This design was run with a modified .lib file in place of the original IHP SG13G2 PDK's. Gate delays, capacitances and power were changed (see the excerpt below), so these are not the results of the original IHP SG13G2. The PDK's .lef, .gds and wire RC files are unchanged.

--- config.mk ---
export PLATFORM = ihp-sg13g2
export DESIGN_NAME = ring_generator_word
export DESIGN_NICKNAME = d
export VERILOG_FILES = /design/src/rtl/ring_generator_word_pkg.sv /design/src/rtl/ring_generator_word_bit_collector.sv /design/src/rtl/ring_generator_word.sv
export SDC_FILE = /design/constraint.sdc
export NUM_CORES = 1
export LEC_CHECK = 0
export ABC_AREA = 1
export BUFFER_PORTS_ARGS = -buffer_cell sg13g2_buf_2
export CAP_MARGIN = 20
export CORE_UTILIZATION = 60
export DETAILED_ROUTE_END_ITERATION = 6
export GPL_ROUTABILITY_DRIVEN = 0
export LIB_FILES = /design/modified/sg13g2_stdcell_typ_1p20V_25C.lib
export PLACE_DENSITY = 0.92
export RECOVER_POWER = 25
export SKIP_CTS_REPAIR_TIMING = 1
export SYNTH_ARGS = -nofsm -noshare
export SYNTH_HDL_FRONTEND = slang
export SYNTH_SLANG_ARGS = --single-unit
export TNS_END_PERCENT = 100
--- constraint.sdc ---
create_clock -name clk -period 4.5 [get_ports clk]
set_input_delay 0.675 -clock clk [delete_from_list [all_inputs] [get_ports clk]]
set_output_delay 0.675 -clock clk [all_outputs]
set_load 0.005 [all_outputs]
--- src/rtl/ring_generator_word_pkg.sv ---
// ring_gen_pkg: default constants and injection-vector builder shared by the ring generator.
package ring_gen_pkg;
    localparam logic [15:0] RG_SEED_DEFAULT    = 16'hACE1;
    localparam logic [15:0] RG_FB_MASK_DEFAULT = 16'h0068;
    localparam logic [31:0] RG_INJ_POS_DEFAULT = 32'h0E0B_0901;
    localparam int RG_MAX_W   = 64;
    localparam int RG_MAX_OSC = 8;
    // Channels sharing a position XOR together; positions are range-checked at elaboration.
    function automatic logic [RG_MAX_W-1:0] rg_inj_vec(input logic [RG_MAX_OSC-1:0] osc,
                                                      input logic [RG_MAX_OSC*8-1:0] pos,
                                                      input int n_osc);
        logic [RG_MAX_W-1:0] v;
        v = '0;
        for (int k = 0; k < RG_MAX_OSC; k++)
            if (k < n_osc) v[pos[8*k +: 6]] = v[pos[8*k +: 6]] ^ osc[k];
        return v;
    endfunction
endpackage

--- src/rtl/ring_generator_word_bit_collector.sv ---
// bit_collector: decimates a bit stream, packs it MSB-first into words, valid/ready slot with sticky overrun.
module bit_collector #(
    parameter int OUT_W = 32,
    parameter int DECIM = 1
) (
    input  logic             clk,
    input  logic             rst,
    input  logic             step,
    input  logic             clr,
    input  logic             bit_in,
    output logic [OUT_W-1:0] word_out,
    output logic             word_valid,
    input  logic             word_ready,
    output logic             overrun
);
    localparam int DW = DECIM > 1 ? $clog2(DECIM) : 1;
    localparam int BW = $clog2(OUT_W);
    logic [DW-1:0] dcnt;
    logic [BW-1:0] bcnt;
    logic [OUT_W-1:0] shr, nxt;
    logic sample, done, free, load;
    assign sample = step && dcnt == DW'(DECIM - 1);
    assign done   = sample && bcnt == BW'(OUT_W - 1);
    assign nxt    = {shr[OUT_W-2:0], bit_in};
    assign free   = !word_valid || word_ready;
    assign load   = done && free;
    always_ff @(posedge clk or posedge rst) begin
        if (rst) begin
            dcnt       <= '0;
            bcnt       <= '0;
            shr        <= '0;
            word_out   <= '0;
            word_valid <= 1'b0;
            overrun    <= 1'b0;
        end else begin
            if (clr) begin
                dcnt <= '0;
                bcnt <= '0;
                shr  <= '0;
            end else if (step) begin
                dcnt <= sample ? '0 : dcnt + 1'b1;
                if (sample) begin
                    shr  <= nxt;
                    bcnt <= done ? '0 : bcnt + 1'b1;
                end
            end
            overrun    <= clr ? 1'b0 : overrun | (done && !free);
            word_valid <= load | (word_valid & !word_ready);
            if (load) word_out <= nxt;
        end
    end
endmodule

--- src/rtl/ring_generator_word.sv ---
// ring_generator_word: oscillator-injected ring generator with seed load, enable and word collector.
module ring_generator_word
    import ring_gen_pkg::*;
#(
    parameter int WIDTH = 16,
    parameter int N_OSC = 4,
    parameter logic [WIDTH-1:0] FB_MASK = WIDTH'(RG_FB_MASK_DEFAULT),
    parameter logic [N_OSC*8-1:0] INJ_POS = (N_OSC*8)'(RG_INJ_POS_DEFAULT),
    parameter logic [WIDTH-1:0] SEED = WIDTH'(RG_SEED_DEFAULT),
    parameter int OUT_W = 32,
    parameter int DECIM = 1
) (
    input  logic             clk,
    input  logic             rst,
    input  logic             enable,
    input  logic [N_OSC-1:0] osc_in,
    input  logic             seed_load,
    input  logic [WIDTH-1:0] seed_val,
    output logic             bit_out,
    output logic [OUT_W-1:0] word_out,
    output logic             word_valid,
    input  logic             word_ready,
    output logic             overrun
);
    logic [WIDTH-1:0] q_reg, q_next, inj;
    logic [RG_MAX_W-1:0] inj_full;
    logic fb;
    for (genvar k = 0; k < N_OSC; k++) begin : g_pos
        if (int'(INJ_POS[8*k +: 8]) >= WIDTH) begin : g_bad
            $error("INJ_POS entry out of range");
        end
    end
    assign inj_full = rg_inj_vec(RG_MAX_OSC'(osc_in), (RG_MAX_OSC*8)'(INJ_POS), N_OSC);
    assign inj      = inj_full[WIDTH-1:0];
    assign fb       = q_reg[WIDTH-1];
    // Bit 0 of FB_MASK is ignored: position 0 always takes the feedback bit.
    assign q_next   = {q_reg[WIDTH-2:0], fb} ^ (FB_MASK & {{(WIDTH-1){fb}}, 1'b0}) ^ inj;
    assign bit_out  = fb;
    always_ff @(posedge clk or posedge rst) begin
        if (rst) q_reg <= SEED;
        else if (seed_load) q_reg <= seed_val == '0 ? SEED : seed_val;
        else if (enable) q_reg <= q_next;
    end
    bit_collector #(.OUT_W(OUT_W), .DECIM(DECIM)) u_col (
        .clk        (clk),
        .rst        (rst),
        .step       (enable & ~seed_load),
        .clr        (seed_load),
        .bit_in     (fb),
        .word_out   (word_out),
        .word_valid (word_valid),
        .word_ready (word_ready),
        .overrun    (overrun)
    );
endmodule

--- ihp-sg13g2_excerpts/config.mk ---
# Some lines of ihp-sg13g2/config.mk
# A value set with ?= is a default, which the design's own settings replace.
export DONT_USE_CELLS += \
sg13g2_lgcp_1 \
sg13g2_sighold \
sg13g2_slgcp_1 \
sg13g2_dfrbp_2
export CORE_MARGIN ?= 17.5
export PLACE_DENSITY ?= 0.65
export MIN_ROUTING_LAYER    ?= Metal2
export MAX_ROUTING_LAYER    ?= Metal5
--- ihp-sg13g2_excerpts/tech.lef ---
# Some lines of ihp-sg13g2/lef/sg13g2_tech.lef
LAYER Metal1
  TYPE ROUTING ;
  DIRECTION HORIZONTAL ;
  PITCH 0.42 ;
  WIDTH 0.16 ;
END Metal1
LAYER Metal2
  TYPE ROUTING ;
  DIRECTION VERTICAL ;
  PITCH 0.48 ;
  WIDTH 0.20 ;
END Metal2
LAYER Metal3
  TYPE ROUTING ;
  DIRECTION HORIZONTAL ;
  PITCH 0.42 ;
  WIDTH 0.20 ;
END Metal3
LAYER Metal4
  TYPE ROUTING ;
  DIRECTION VERTICAL ;
  PITCH 0.48 ;
  WIDTH 0.20 ;
END Metal4
LAYER Metal5
  TYPE ROUTING ;
  DIRECTION HORIZONTAL ;
  PITCH 0.42 ;
  WIDTH 0.20 ;
END Metal5
# Some lines of ihp-sg13g2/lef/sg13g2_stdcell.lef
SITE CoreSite
  CLASS CORE ;
  SIZE 0.48 BY 3.78 ;
END CoreSite
--- ihp-sg13g2_excerpts/setRC.tcl ---
# Some lines of ihp-sg13g2/setRC.tcl
# Resistance in kohm and capacitance in pF, per um of wire. Final timing uses extracted values instead.
set_layer_rc -layer Metal2 -resistance 2.53519E-03 -capacitance 1.69121E-04
set_layer_rc -layer Metal3 -resistance 1.54329E-03 -capacitance 1.82832E-04
set_layer_rc -layer Metal4 -resistance 6.31424E-04 -capacitance 1.66454E-04
set_layer_rc -layer Metal5 -resistance 6.84051E-04 -capacitance 8.57431E-05
set_wire_rc -signal -resistance 2.07259E-03 -capacitance 1.73072E-04
set_wire_rc -clock -resistance 2.48603E-03 -capacitance 1.44812E-04
--- ihp-sg13g2_excerpts/modified/cells.lib ---
/* Modified .lib (not the original IHP SG13G2 values) */
/* Excerpt of the modified library that the flow read. Cells: for some kinds of gate, the type with
   the most instances after synthesis (run 1). Some cells of the worst setup path after layout (run
   1) are included. Some of that path's arcs have their delay table, with only the index points near
   the path's slews and loads. The other tables are samples, cut to their first index points.
   Everything else is left out. */
/* /design/modified/sg13g2_stdcell_typ_1p20V_25C.lib (modified) */
library (sg13g2_stdcell_typ_1p20V_25C) {
  delay_model : table_lookup;
  capacitive_load_unit (1,pf);
  leakage_power_unit : "1pW";
  time_unit : "1ns";
  voltage_unit : "1V";
  nom_voltage : 1.2;
  power_lut_template (POWER_7x7ds1) {
    variable_1 : input_transition_time;
    variable_2 : total_output_net_capacitance;
  }
  lu_table_template (TIMING_DELAY_7x7ds1) {
    variable_1 : input_net_transition;
    variable_2 : total_output_net_capacitance;
  }
  power_lut_template (passive_POWER_7x1ds1) {
    variable_1 : input_transition_time;
  }
  cell (sg13g2_a21oi_1) {
    area : 9.072;
    cell_leakage_power : 72.1205;
    pin (Y) {
      direction : "output";
      function : "!((A1*A2)+B1)";
      timing () {
        related_pin : "A1";
        timing_sense : negative_unate;
        timing_type : combinational;
        cell_fall (TIMING_DELAY_7x7ds1) {
          index_1 ("0.0966, 0.174, 0.3294");
          index_2 ("0.001, 0.0234");
          values ( \
            "0.0404932, 0.104009", \
            "0.0512511, 0.125809", \
            "0.0661537, 0.160334" \
          );
        }
      }
      internal_power () {
        related_pin : "B1";
        rise_power (POWER_7x7ds1) {
          index_1 ("0.0186, 0.0966");
          index_2 ("0.001, 0.0234");
          values ( \
            "0.00158744, 0.00190417", \
            "0.00154536, 0.00172801" \
          );
        }
      }
    }
    pin (A1) {
      direction : "input";
      capacitance : 0.00274267;
    }
    pin (A2) {
      direction : "input";
      capacitance : 0.00277504;
    }
    pin (B1) {
      direction : "input";
      capacitance : 0.00261924;
    }
  }
  cell (sg13g2_and2_1) {
    area : 9.072;
    cell_leakage_power : 161.004;
    pin (X) {
      direction : "output";
      function : "(A*B)";
      timing () {
        related_pin : "A";
        timing_sense : positive_unate;
        timing_type : combinational;
        cell_rise (TIMING_DELAY_7x7ds1) {
          index_1 ("0.0186, 0.0966");
          index_2 ("0.001, 0.0234");
          values ( \
            "0.0490601, 0.0999607", \
            "0.0728805, 0.124501" \
          );
        }
      }
    }
    pin (A) {
      direction : "input";
      capacitance : 0.00254256;
    }
    pin (B) {
      direction : "input";
      capacitance : 0.00253612;
    }
  }
  cell (sg13g2_buf_1) {
    area : 7.2576;
    cell_leakage_power : 87.1504;
    pin (X) {
      direction : "output";
      function : "A";
      timing () {
        related_pin : "A";
        timing_sense : positive_unate;
        timing_type : combinational;
        cell_rise (TIMING_DELAY_7x7ds1) {
          index_1 ("0.0186, 0.0966, 0.174, 0.3294");
          index_2 ("0.0234, 0.039");
          values ( \
            "0.0864863, 0.119168", \
            "0.111921, 0.144656", \
            "0.128084, 0.160757", \
            "0.152028, 0.184639" \
          );
        }
        cell_fall (TIMING_DELAY_7x7ds1) {
          index_1 ("0.0186, 0.0966, 0.174");
          index_2 ("0.001, 0.0234");
          values ( \
            "0.0395237, 0.0809182", \
            "0.064111, 0.106602", \
            "0.0790658, 0.122598" \
          );
        }
      }
    }
    pin (A) {
      direction : "input";
      capacitance : 0.00221812;
    }
  }
  cell (sg13g2_dfrbpq_1) {
    area : 48.9888;
    cell_leakage_power : 270.573;
    pin (Q) {
      direction : "output";
      function : "IQ";
      timing () {
        related_pin : "CLK";
        timing_sense : non_unate;
        timing_type : rising_edge;
        cell_rise (TIMING_DELAY_7x7ds1) {
          index_1 ("0.0186, 0.0966");
          index_2 ("0.001, 0.0234");
          values ( \
            "0.114108, 0.161736", \
            "0.141535, 0.189582" \
          );
        }
      }
    }
    pin (CLK) {
      direction : "input";
      capacitance : 0.00254811;
      internal_power () {
        rise_power (passive_POWER_7x1ds1) {
          index_1 ("0.0186, 0.0966");
          values ( \
            "0.0100526, 0.00970106" \
          );
        }
      }
    }
    pin (D) {
      direction : "input";
      capacitance : 0.00130605;
    }
    pin (RESET_B) {
      direction : "input";
      capacitance : 0.00467973;
    }
    ff (IQ,IQN) {
      clear : "RESET_B'";
      clocked_on : "CLK";
      next_state : "D";
    }
  }
  cell (sg13g2_inv_1) {
    area : 5.4432;
    cell_leakage_power : 51.0326;
    pin (Y) {
      direction : "output";
      function : "!(A)";
      timing () {
        related_pin : "A";
        timing_sense : negative_unate;
        timing_type : combinational;
        cell_rise (TIMING_DELAY_7x7ds1) {
          index_1 ("0.0186, 0.0966, 0.174");
          index_2 ("0.001, 0.0234");
          values ( \
            "0.0189195, 0.0781051", \
            "0.0366467, 0.117189", \
            "0.0455026, 0.148148" \
          );
        }
      }
    }
    pin (A) {
      direction : "input";
      capacitance : 0.00384238;
    }
  }
  cell (sg13g2_nand2_1) {
    area : 7.2576;
    cell_leakage_power : 43.0602;
    pin (Y) {
      direction : "output";
      function : "!(A*B)";
      timing () {
        related_pin : "A";
        timing_sense : negative_unate;
        timing_type : combinational;
        cell_fall (TIMING_DELAY_7x7ds1) {
          index_1 ("0.0186, 0.0966");
          index_2 ("0.001, 0.0234, 0.039");
          values ( \
            "0.0256269, 0.105521, 0.159701", \
            "0.0449915, 0.140759, 0.19565" \
          );
        }
      }
    }
    pin (A) {
      direction : "input";
      capacitance : 0.00308795;
    }
    pin (B) {
      direction : "input";
      capacitance : 0.00318659;
    }
  }
  cell (sg13g2_nor2_1) {
    area : 7.2576;
    cell_leakage_power : 92.8743;
    pin (Y) {
      direction : "output";
      function : "!(A+B)";
      timing () {
        related_pin : "B";
        timing_sense : negative_unate;
        timing_type : combinational;
        cell_rise (TIMING_DELAY_7x7ds1) {
          index_1 ("0.0966, 0.174, 0.3294");
          index_2 ("0.001, 0.0234, 0.039");
          values ( \
            "0.041406, 0.144263, 0.208301", \
            "0.0501787, 0.167879, 0.23283", \
            "0.062151, 0.209355, 0.281021" \
          );
        }
      }
    }
    pin (A) {
      direction : "input";
      capacitance : 0.00279743;
    }
    pin (B) {
      direction : "input";
      capacitance : 0.00268554;
    }
  }
  cell (sg13g2_o21ai_1) {
    area : 9.072;
    cell_leakage_power : 81.0496;
    pin (Y) {
      direction : "output";
      function : "!((A1+A2)*B1)";
      timing () {
        related_pin : "A1";
        timing_sense : negative_unate;
        timing_type : combinational;
        cell_rise (TIMING_DELAY_7x7ds1) {
          index_1 ("0.0186, 0.0966, 0.174");
          index_2 ("0.001, 0.0234");
          values ( \
            "0.0668415, 0.223627", \
            "0.0953483, 0.256032", \
            "0.113884, 0.283765" \
          );
        }
      }
      internal_power () {
        related_pin : "B1";
        rise_power (POWER_7x7ds1) {
          index_1 ("0.0186, 0.0966");
          index_2 ("0.001, 0.0234");
          values ( \
            "0.00141543, 0.00184466", \
            "0.00128725, 0.0016474" \
          );
        }
      }
    }
    pin (A1) {
      direction : "input";
      capacitance : 0.00407958;
    }
    pin (A2) {
      direction : "input";
      capacitance : 0.00404213;
    }
    pin (B1) {
      direction : "input";
      capacitance : 0.00388365;
    }
  }
  cell (sg13g2_or2_1) {
    area : 9.072;
    cell_leakage_power : 98.8097;
    pin (X) {
      direction : "output";
      function : "(A+B)";
      timing () {
        related_pin : "A";
        timing_sense : positive_unate;
        timing_type : combinational;
        cell_rise (TIMING_DELAY_7x7ds1) {
          index_1 ("0.0186, 0.0966, 0.174");
          index_2 ("0.001, 0.0234");
          values ( \
            "0.052421, 0.113777", \
            "0.0869833, 0.148826", \
            "0.109272, 0.171924" \
          );
        }
      }
    }
    pin (A) {
      direction : "input";
      capacitance : 0.00325875;
    }
    pin (B) {
      direction : "input";
      capacitance : 0.0030322;
    }
  }
  cell (sg13g2_xor2_1) {
    area : 14.5152;
    cell_leakage_power : 136.765;
    pin (X) {
      direction : "output";
      function : "(A^B)";
      timing () {
        related_pin : "A";
        timing_sense : non_unate;
        timing_type : combinational;
        cell_rise (TIMING_DELAY_7x7ds1) {
          index_1 ("0.0186, 0.0966, 0.174");
          index_2 ("0.001, 0.0234");
          values ( \
            "0.0405211, 0.13156", \
            "0.0602643, 0.154399", \
            "0.0723465, 0.173625" \
          );
        }
      }
    }
    pin (A) {
      direction : "input";
      capacitance : 0.00540055;
    }
    pin (B) {
      direction : "input";
      capacitance : 0.00482747;
    }
  }
}
# results with the modified .lib
# After elaboration in Yosys (flattened, before gate mapping)
# Cells that the tools add are included.
[classes]
n_eq_ne = 1
muxes = 14
add_sub_neg = 2
n_reduce_logical = 13
n_bitwise = 8
[ops]
columns = ["op", "n"]
rows = [
  ["31-bit 2-to-1 mux", 3],
  ["16-bit 2-to-1 mux", 3],
  ["5-bit 2-to-1 mux", 4],
  ["16-bit logical NOT", 1],
  ["16-bit by 15-bit XOR with 16-bit output", 1],
  ["16-bit by 7-bit XOR with 16-bit output", 1],
  ["2-bit nonzero test", 3],
  ["5-bit by 1-bit adder with 5-bit output (second input constant)", 1],
  ["5-bit equality test (second input constant)", 1],
  ["1-bit logical AND", 4],
  ["1-bit 2-to-1 mux", 4],
  ["1-bit logical NOT", 3],
  ["1-bit AND", 2],
  ["1-bit inverter", 2],
  ["1-bit bitwise OR", 2],
  ["2-bit AND reduction", 1],
  ["1-bit adder (second input constant)", 1],
  ["1-bit logical OR", 1],
]
[totals]
output_inout_bits = 35
regBits = 87

# Depth between registers and ports, before layout
# Gate-level depths: netlist (run 1).
[logic_depth]
word_depth = 8
mapped_depth = 9
mapped_depth_nobuf = 8

# Hierarchy
# A second synthesis (run 1) with hierarchy kept.
[hier_totals]
hier_cells = 430
hier_area_um2 = 7502.3
[by_module_without_submodules]
columns = ["module", "instances", "cells_each", "seq_area_each_um2", "area_per_inst_um2"]
rows = [
  ["bit_collector", 1, 301, 3478.2, 5704.5],
  ["ring_generator_word", 1, 129, 783.8, 1797.8],
]

# Worst setup path after synthesis (run 1)
# OpenSTA, ideal clock, no wires.
[synth_timing]
path_kind = "input -> register"
startpoint = "input port seed_load"
endpoint = "register u_col.word_out[0]"
cell_stages = 9
n_path_buf = 2
t_arrival_ns = 1.296
slack_ns = 3.118
path_cell_list = "inv_2 > nand2_1 > nor2_2 > inv_2 > nor3_2 > nor2b_1 > buf_2 > buf_2 > a21oi_1"
[synth_via]
elab_chain_len = 5
[synth_lines]
columns = ["element", "line_no", "text"]
rows = [
  ["from (decl)", "ring_generator_word.sv:17", "input logic seed_load,"],
  ["1-bit inverter", "ring_generator_word.sv:47", ".step (enable & ~seed_load),"],
  ["1-bit AND", "ring_generator_word.sv:47", ""],
  ["1-bit logical AND", "ring_generator_word_bit_collector.sv:22", "assign sample = step && dcnt == DW'(DECIM - 1);"],
  ["1-bit logical AND", "ring_generator_word_bit_collector.sv:23", "assign done = sample && bcnt == BW'(OUT_W - 1);"],
  ["1-bit logical AND", "ring_generator_word_bit_collector.sv:26", "assign load = done && free;"],
  ["to (signal assigned)", "ring_generator_word_bit_collector.sv:49", "if (load) word_out <= nxt;"],
  ["to (decl)", "ring_generator_word_bit_collector.sv:11", "output logic [OUT_W-1:0] word_out,"],
]
# Every way passes these cells.
# A chain may end at the register's enable or synchronous reset.

# Worst setup path after layout (run 1)
[layout_timing]
startpoint = "input port seed_load"
endpoint = "register u_col.word_out[22]"
# Same word-level chain as after synthesis.

# Cells and area after synthesis (run 1), for the excerpt's cell types
[synth_cell_usage]
columns = ["cell_type", "n", "total_area_um2"]
rows = [
  ["dfrbpq_1", 87, 4262.0],
  ["a21oi_1", 73, 662.3],
  ["inv_1", 55, 299.4],
  ["nand2_1", 46, 333.8],
  ["o21ai_1", 42, 381.0],
  ["nor2_1", 21, 152.4],
  ["buf_1", 16, 116.1],
  ["xor2_1", 3, 43.5],
  ["and2_1", 1, 9.1],
  ["or2_1", 1, 9.1],
  ["types not in the excerpt (10)", 47, 471.3],
  ["total", 392, 6740.0],
]

# Cell delays on the worst setup path of the routed design (run 1)
# Loads are pin plus wire capacitance. Wire resistance can move a delay away from a plain table lookup.
[layout_launch]
path_kind = "input -> register"
port_arrival_ns = 0.6750
[layout_arcs]
columns = ["cell_type", "arc", "edges", "wire_delay_in_ns", "input_transition_ns", "load_cap_pF", "arc_delay_ns"]
rows = [
  ["buf_1", "A to X", "fall to fall", 0.0000, 0.0000, 0.0074, 0.0454],
  ["inv_1", "A to Y", "fall to rise", 0.0001, 0.0236, 0.0063, 0.0344],
  ["nand2_1", "A to Y", "rise to fall", 0.0000, 0.0306, 0.0301, 0.1339],
  ["nor2_1", "B to Y", "fall to rise", 0.0004, 0.1499, 0.0082, 0.0838],
  ["inv_1", "A to Y", "rise to fall", 0.0001, 0.0725, 0.0216, 0.0901],
  ["nor3_2", "B to Y", "fall to rise", 0.0002, 0.0774, 0.0257, 0.1386],
  ["nor2b_1", "B_N to Y", "rise to rise", 0.0001, 0.1368, 0.0315, 0.2090],
  ["buf_1", "A to X", "rise to rise", 0.0008, 0.1919, 0.0236, 0.1312],
  ["buf_1", "A to X", "rise to rise", 0.0003, 0.0776, 0.0303, 0.1201],
  ["buf_1", "A to X", "rise to rise", 0.0003, 0.0972, 0.0315, 0.1289],
  ["a21oi_1", "A1 to Y", "rise to fall", 0.0002, 0.1008, 0.0040, 0.0496],
]
[layout_capture]
t_arrival_ns = 1.8427
t_required_ns = 4.6495
slack_ns = 2.8068

# results with the modified .lib
==> impl_metrics.ini, run 1 <==
[floorplanning]
die_h_um = 141
start_util = 0.625
die_area_sq_mm = 0.0199
row_count = 27
ios = 60
core_area_sq_mm = 0.0108
num_tap_cells = 0
die_w_um = 141

[worst_setup_path]
startpoint = seed_load
critPathLaunchType = input port
critPathCaptureType = register
crit_path_max_fanout = 8
cp_slowest_stage_delay_ns = 0.21
path_cells = buf_1, inv_1, nand2_1, nor2_1, inv_1, nor3_2, nor2b_1, buf_1, buf_1, buf_1, a21oi_1
reg2reg_depth = 9
worst_r2r_endpoint = u_col.word_out[22]
endpoint = u_col.word_out[22]
cp.required_ns = 4.65
critPathMostFrequentCell = buf_1
r2r_start = u_col.bcnt[0]
worstSetupPathType = input port to register
reg2reg_slack_ns = 3.25
worstPathArrival_ns = 1.84
cp_slowest_cell = nor2b_1

[placement]
io_buffers = 59
dp_hpwl_um = 8760

[cts]
clock_sinks = 87
cts_tree = built
cts_buffers = 17
worstSkewPairLatency_ns = 0.24
cts_max_level = 4
cts.path.max_buffers = 2
clkTransAtPathRegs_ns = 0.02
root_buffer = buf_4

[detailed_routing]
dr.pass1.iters = 4
drc = 0
wl_metal2_um = 5630
vias = 3011
wire_per_inst_um = 22.6
drtIter0Drc = 177
postRouteAntennaNets = 0
metal4_length_um = 455
metal3_length_um = 5170
routed_via_density = 6.05
drt_wl_total_um = 11300

[sta]
fmax_mhz = 591
slew-limit-headroom = 0.923
finalSetupTns_ns = 0
min_period_over_period = 0.376
slew_viol_final = 0
final-setup-viol-count = 0
skew_ns = 0.00234
rsz0062_at_grt = false
period_minus_slack_ns = 1.69
hold_viol = 0
drv_fanout = 1
worst_slew_pin_slew_ns = 0.192

[cells_and_area]
nets = 516
final_core_util = 0.732
layout-drive-gt1-share = 0.171
largest_register_ffs = 32
syn_to_final_growth_pct = 17.0
layout_commonest_cell = dfrbpq_1
mostFrequentLayoutCells = dfrbpq_1, a21oi_1, buf_2, inv_1, nand2_1
diodes = 0

[synth]
synth_area_sq_mm = 0.00674
ys_types = 20
ys_warn_count = 1
ys_seq_area_frac = 0.632
synth_cells = 392
syn-mean-instance-area_sq_um = 17.2
ys_ff_latch = 87
synth_nets = 417

[global_routing]
grt.overflow.total = 0
grt_pass1_wl_um = 18100
track_usage = 0.0806
grt_max_degree = 17
antenna_found_initial = 0
grt_pass1_vias = 2984

[pwr]
pwr_density_cell_mw_per_mm2 = 185
p_leak_nw = 196
ir_worst_vdd_uv = 2040

[status]
violations = max-fanout violations
outcome = complete, but fails checks

[worst_hold_path]
whs_path_depth = 2
hp-class = register to register

[job]
cap_violations = 0
## cell families after synthesis
logic type / share of synthesized area
simple gates: 0.108
buf+inv: 0.0692
flops: 0.632
compound gates: 0.181
xor+xnor: 0.00861
## Yosys cell counts
master	number	area share
dfrbpq_1	87	0.63
nor2_2	1	0.0016
nor2b_1	12	0.016
a21oi_1	73	0.098
or2_1	1	0.0013
and2_1	1	0.0013
nor3_1	8	0.011
o21ai_1	42	0.057
buf_1	16	0.017
inv_1	55	0.044
nor2_1	21	0.023
a21o_1	3	0.0057
nand2b_1	2	0.0027
a22oi_1	13	0.021
buf_2	4	0.0054
nor3_2	1	0.0024
inv_2	2	0.0022
nand2_1	46	0.050
xnor2_1	1	0.0022
xor2_1	3	0.0065
## critical path: cells and delay by family
family                 cells  cell delay (ns)
buffers and inverters      6             0.55
AO/OA/AOI/OAI              1             0.05
AND/OR/NAND/NOR            4             0.56
## how the worst min path moves through the flow
| stage | start | to | slack, ns |
|---|---|---|---|
| floorplan | u_col.word_out[0] | u_col.word_out[0] | 0.18 |
| global placement | u_col.word_out[27] | u_col.word_out[27] | 0.18 |
| detailed placement | u_col.word_out[17] | u_col.word_out[17] | 0.18 |
| CTS | u_col.word_out[17] | u_col.word_out[17] | 0.19 |
| global route | u_col.word_out[4] | u_col.word_out[4] | 0.19 |
| finish | u_col.word_out[6] | u_col.word_out[6] | 0.18 |
## per-layer routing
layer | up-vias | share of wire | track usage
Metal4 | 3 | 0.040 | 0.000468
Metal1 | 1560 | - | -
Metal2 | 1360 | 0.50 | 0.200
Metal5 | - | 0.0016 | 0
Metal3 | 88 | 0.46 | 0.130
## per-stage QoR
stage | cell area [sq um] | hold WS, ns | power [mW] | instances | worst slack (ns)
5_1_grt | 7890 | 0.193 | 1.51 | 498 | 2.71
6_report | 7890 | 0.185 | 1.46 | 498 | 2.81
3_3_place_gp | 7420 | 0.180 | 1.08 | 472 | 2.73
3_5_place_dp | 7420 | 0.181 | 1.09 | 472 | 2.64
4_1_cts | 7890 | 0.187 | 1.47 | 498 | 2.89
2_1_floorplan | 6740 | 0.179 | 1.05 | 392 | 2.46
## final cells by class
cell class,instances,area (sq um)
multi-input combinational,228,2010
clock buffer,26,474
sequential,87,4260
timing repair buffer,100,831
fill,435,2890
inverter,57,310
## power breakdown
| group | switching, mW | internal, mW |
|---|---|---|
| clock | 0.179 | 0.201 |
| sequential | 0.0169 | 0.991 |
| combinational | 0.0472 | 0.0256 |
| total | 0.243 | 1.22 |
Power figures use the tool's default switching activity.
==> run 2, diff against run 1 <==
--- a/config.mk
+++ b/config.mk
@@ -5,14 +5,14 @@
 export SDC_FILE = /design/constraint.sdc
 export NUM_CORES = 1
 export LEC_CHECK = 0
-export ABC_AREA = 1
+export ABC_AREA = 0
 export BUFFER_PORTS_ARGS = -buffer_cell sg13g2_buf_2
 export CAP_MARGIN = 20
-export CORE_UTILIZATION = 60
+export CORE_UTILIZATION = 56
 export DETAILED_ROUTE_END_ITERATION = 6
 export GPL_ROUTABILITY_DRIVEN = 0
 export LIB_FILES = /design/modified/sg13g2_stdcell_typ_1p20V_25C.lib
-export PLACE_DENSITY = 0.92
+export PLACE_DENSITY = 0.86
 export RECOVER_POWER = 25
 export SKIP_CTS_REPAIR_TIMING = 1
 export SYNTH_ARGS = -nofsm -noshare
==> constraint.sdc (replaced) <==
create_clock -name clk -period 1.6 [get_ports clk]
set_input_delay 0.24 -clock clk [delete_from_list [all_inputs] [get_ports clk]]
set_output_delay 0.24 -clock clk [all_outputs]
set_load 0.005 [all_outputs]
# results with the modified .lib
==> impl_metrics.ini, run 2 <==
[sta]
slew_viol_final = 0
finalSetupTns_ns = 0
drv_fanout = 1
worst_slew_pin_slew_ns = 0.238
min_period_over_period = 0.622
skew_ns = 0.00262
final-setup-viol-count = 0
slew-limit-headroom = 0.905
setup_ws_ns = 0.605
fmax_mhz = 1000
hold_viol = 0
rsz0062_at_grt = false
period_minus_slack_ns = 0.995

[detailed_routing]
drt_wl_total_um = 10800
metal3_length_um = 4640
metal4_length_um = 149
wl_metal2_um = 5990
vias = 2591
postRouteAntennaNets = 0
drc = 0
wire_per_inst_um = 24.3
dr.pass1.iters = 4
drtIter0Drc = 163
routed_via_density = 5.85

[worst_setup_path]
reg2reg_slack_ns = 0.60
reg2reg_depth = 5
worstSetupPathType = register to register
cp.required_ns = 1.75
worst_r2r_endpoint = u_col.word_out[11]
worstPathArrival_ns = 1.15
critPathCaptureType = register
crit_path_max_fanout = 8
r2r_start = u_col.bcnt[3]
startpoint = u_col.bcnt[3]
critPathLaunchType = register
endpoint = u_col.word_out[11]

[floorplanning]
row_count = 28
die_area_sq_mm = 0.0211
die_h_um = 145
ios = 60
start_util = 0.587
die_w_um = 145
core_area_sq_mm = 0.0116
num_tap_cells = 0

[cells_and_area]
nets = 461
diodes = 0
mostFrequentLayoutCells = dfrbpq_1, nand2_1, buf_2, buf_1, a21oi_1
fin_area_sq_mm = 0.00793
layout-drive-gt1-share = 0.194
syn_to_final_growth_pct = 16.1
final_core_util = 0.681
n_fill_cell = 540
multi_input_area_sq_mm = 0.00232
layout_commonest_cell = dfrbpq_1
finalNonFillerCells = 443
largest_register_ffs = 32
register_area_sq_mm = 0.00426

[global_routing]
grt.overflow.total = 0
grt_pass1_wl_um = 17600
antenna_found_initial = 0
grt_max_degree = 17
track_usage = 0.0735
grt_pass1_vias = 2754

[cts]
cts_max_level = 4
clock_sinks = 87
cts_buffers = 17
clkTransAtPathRegs_ns = 0.02
worstSkewPairLatency_ns = 0.24
cts.path.max_buffers = 2
root_buffer = buf_4
cts_tree = built

[synth]
synth_nets = 361
ys_types = 23
ys_warn_count = 1
synth_flop_cell = dfrbpq_1
synthTopCellsByArea = dfrbpq_1, mux2_1, nand2_1
synthTopCellsByCount = dfrbpq_1, nand2_1, a21oi_1
syn-mean-instance-area_sq_um = 20.3
ys_seq_area_frac = 0.624
synth_cells = 336
yosys.cell_count.top_type = dfrbpq_1
ys_ff_latch = 87
yosysTopAreaCell = dfrbpq_1
yosysTopAreaCellShare = 0.624
synth_area_sq_mm = 0.00683

[placement]
placed_cells = 417
dp_slack_ns = 0.482
io_buffers = 59
dp_hpwl_um = 8210
place_area_sq_mm = 0.00746

[status]
violations = max-fanout violations
outcome = complete, but fails checks

[pwr]
pwr_density_cell_mw_per_mm2 = 504
p_leak_nw = 236
ir_worst_vdd_uv = 6700

[worst_hold_path]
hp-class = input port to register

[job]
cap_violations = 0
-- run 2: logic make-up (layout without fill, tap and decap cells) --
logic type             after synthesis  after routing  share of synthesized area
multiplexers                        38             38                      0.101
AND/OR/NAND/NOR                    116            116                      0.136
buffers and inverters               26            133                     0.0369
AO/OA/AOI/OAI                       57             57                     0.0768
flip-flops                          87             87                      0.624
XOR/XNOR                            12             12                     0.0255
-- run 2: per-layer routing --
layer / part of all wire / up-vias / track usage
Metal1: - / 1401 / -
Metal2: 0.56 / 1160 / 0.192
Metal4: 0.014 / 0 / 0
Metal3: 0.43 / 30 / 0.112
Metal5: 0 / - / 0
-- run 2: worst max-delay path, stage by stage, from the launching register on --
cell      delay (ns)
dfrbpq_1        0.15
nand3_1         0.12
nor4_2          0.10
nand2b_1        0.23
buf_1           0.17
mux2_1          0.13
-- run 2: worst min-delay path by stage --
stage	cells past startpoint	slack, ns	from	endpoint
final	2	0.12	seed_val[15]	q_reg[15]
after detailed placement	2	0.19	u_col.overrun	u_col.overrun
after global routing	2	0.10	seed_val[7]	q_reg[7]
after global placement	2	0.19	u_col.overrun	u_col.overrun
after floorplan	2	0.18	u_col.overrun	u_col.overrun
after CTS	2	0.11	seed_val[15]	q_reg[15]
-- run 2: area by class of cell --
| cell class | instances | share of cell area |
|---|---|---|
| Sequential cell | 87 | 0.538 |
| Multi-Input combinational cell | 223 | 0.292 |
| Timing Repair Buffer | 103 | 0.108 |
| Clock buffer | 26 | 0.0597 |
| Inverter | 4 | 0.00275 |
-- run 2: power by group --
| group | switching (mW) | internal (mW) | total [mW] |
|---|---|---|---|
| clock network | 0.508 | 0.564 | 1.07 |
| logic | 0.113 | 0.0587 | 0.171 |
| registers | 0.0213 | 2.73 | 2.75 |
| total | 0.642 | 3.35 | 4.00 |
-- run 2: per-stage QoR --
| stage | power [mW] | hold slack (ns) |
|---|---|---|
| 2_1_floorplan | 2.88 | 0.182 |
| 3_3_place_gp | 2.93 | 0.185 |
| 3_5_place_dp | 2.94 | 0.191 |
| 4_1_cts | 4.03 | 0.110 |
| 5_1_grt | 4.14 | 0.101 |
| 6_report | 4.00 | 0.122 |
==> run 3, diff against run 2 <==
==> constraint.sdc (replaced) <==
create_clock -name clk -period 0.96 [get_ports clk]
set_input_delay 0.144 -clock clk [delete_from_list [all_inputs] [get_ports clk]]
set_output_delay 0.144 -clock clk [all_outputs]
set_load 0.005 [all_outputs]
# results with the modified .lib
==> impl_metrics.ini, run 3 (synthesized netlist as in run 2, its figures left out) <==
[status]
outcome = complete, but fails checks
violations = max-fanout violations

[floorplanning]
ios = 60
row_count = 28
num_tap_cells = 0
die_w_um = 145
start_util = 0.587
core_area_sq_mm = 0.0116
die_h_um = 145
die_area_sq_mm = 0.0211

[worst_setup_path]
crit_path_max_fanout = 8
cp_slowest_stage_delay_ns = 0.27
r2r_start = u_col.dcnt
critPathCaptureType = register
startpoint = seed_val[7]
worstSetupPathType = input port to register
critPathLaunchType = input port
cp_slowest_cell = dlygate4sd3_1
cp.required_ns = 1.11
path_cells = dlygate4sd3_1, buf_2, nor4_1, nand4_1, nand2_1, o21ai_1
worstPathArrival_ns = 0.98
reg2reg_depth = 6

[sta]
min_period_over_period = 0.868
drv_fanout = 1
hold_viol = 0
worst_slew_pin_slew_ns = 0.215
period_minus_slack_ns = 0.833
skew_ns = 0.00688
fmax_mhz = 1200
rsz0062_at_grt = false
final-setup-viol-count = 0
slew_viol_final = 0
finalSetupTns_ns = 0
slew-limit-headroom = 0.914

[detailed_routing]
dr.pass1.iters = 4
drt_wl_total_um = 11000
routed_via_density = 5.83
drc = 0
vias = 2608
postRouteAntennaNets = 0
drtIter0Drc = 162
wire_per_inst_um = 24.6

[placement]
placed_cells = 420
dp_hpwl_um = 8420
io_buffers = 59

[global_routing]
track_usage = 0.0741
grt_pass1_vias = 2792
grt.overflow.total = 0
grt_pass1_wl_um = 17700
grt_max_degree = 17
antenna_found_initial = 0

[cells_and_area]
nets = 465
n_fill_cell = 549
register_area_sq_mm = 0.00426
layout_commonest_cell = dfrbpq_1
syn_to_final_growth_pct = 17.4
largest_register_ffs = 32
diodes = 0
mostFrequentLayoutCells = dfrbpq_1, buf_2, nand2_1, a21oi_1
layout-drive-gt1-share = 0.213
multi_input_area_sq_mm = 0.00232
finalNonFillerCells = 447

[cts]
cts_tree = built
clkTransAtPathRegs_ns = 0.02
cts.path.max_buffers = 2
worstSkewPairLatency_ns = 0.24
root_buffer = buf_4
cts_buffers = 17
clock_sinks = 87
cts_max_level = 4

[worst_hold_path]
whs_path_depth = 2
hp-start = seed_val[0]
hp-class = input port to register

[pwr]
pwr_density_cell_mw_per_mm2 = 833
ir_worst_vdd_uv = 5800
p_leak_nw = 225

[job]
cap_violations = 0
==> run 3: layout make-up <==
cell class,count,area share
Clock buffer,26,0.0591
Sequential cell,87,0.532
Inverter,4,0.00272
Timing Repair Buffer,107,0.118
Multi-Input combinational cell,223,0.289
==> run 3: per-stage QoR <==
stage	hold slack [ns]	util	area [sq um]	worst slack (ns)	power [mW]
after floorplan	0.182	-	6830	0.0555	4.80
after global placement	0.186	0.648	7530	0.121	4.90
after detailed placement	0.188	0.648	7530	0.0870	4.92
after CTS	0.0151	0.688	8010	0.138	6.72
after global routing	0.00501	0.689	8020	0.0614	6.90
final	0.0253	0.689	8020	0.127	6.68
==> run 3: layer usage <==
layer,GRT usage,routed length (um),up-vias
Metal4,0,154,3
Metal5,0,5,-
Metal2,0.193,6090,1167
Metal1,-,-,1412
Metal3,0.113,4740,26
==> run 3: path summary, 6_finish.rpt <==
path | endpoint | slack [ns]
worst max-delay path | q_reg[10] | 0.13
worst min-delay path | q_reg[0] | 0.03
worst max register to register | u_col.shr[17] | 0.14
worst min register to register | u_col.overrun | 0.19
max in group asynchronous | u_col.word_out[12] | 0.48
min in group asynchronous | u_col.word_out[21] | 0.11
==> run 3: worst max-delay path, delay by kind of cell <==
kind / cells / cell delay (ns)
AND/OR/NAND/NOR: 3 / 0.42
buffers and inverters: 2 / 0.33
AO/OA/AOI/OAI: 1 / 0.09
==> run 3: power breakdown <==
group,total [mW],switching (mW),internal (mW)
Sequential,4.59,0.0363,4.55
Combinational,0.299,0.193,0.106
Clock,1.79,0.851,0.940
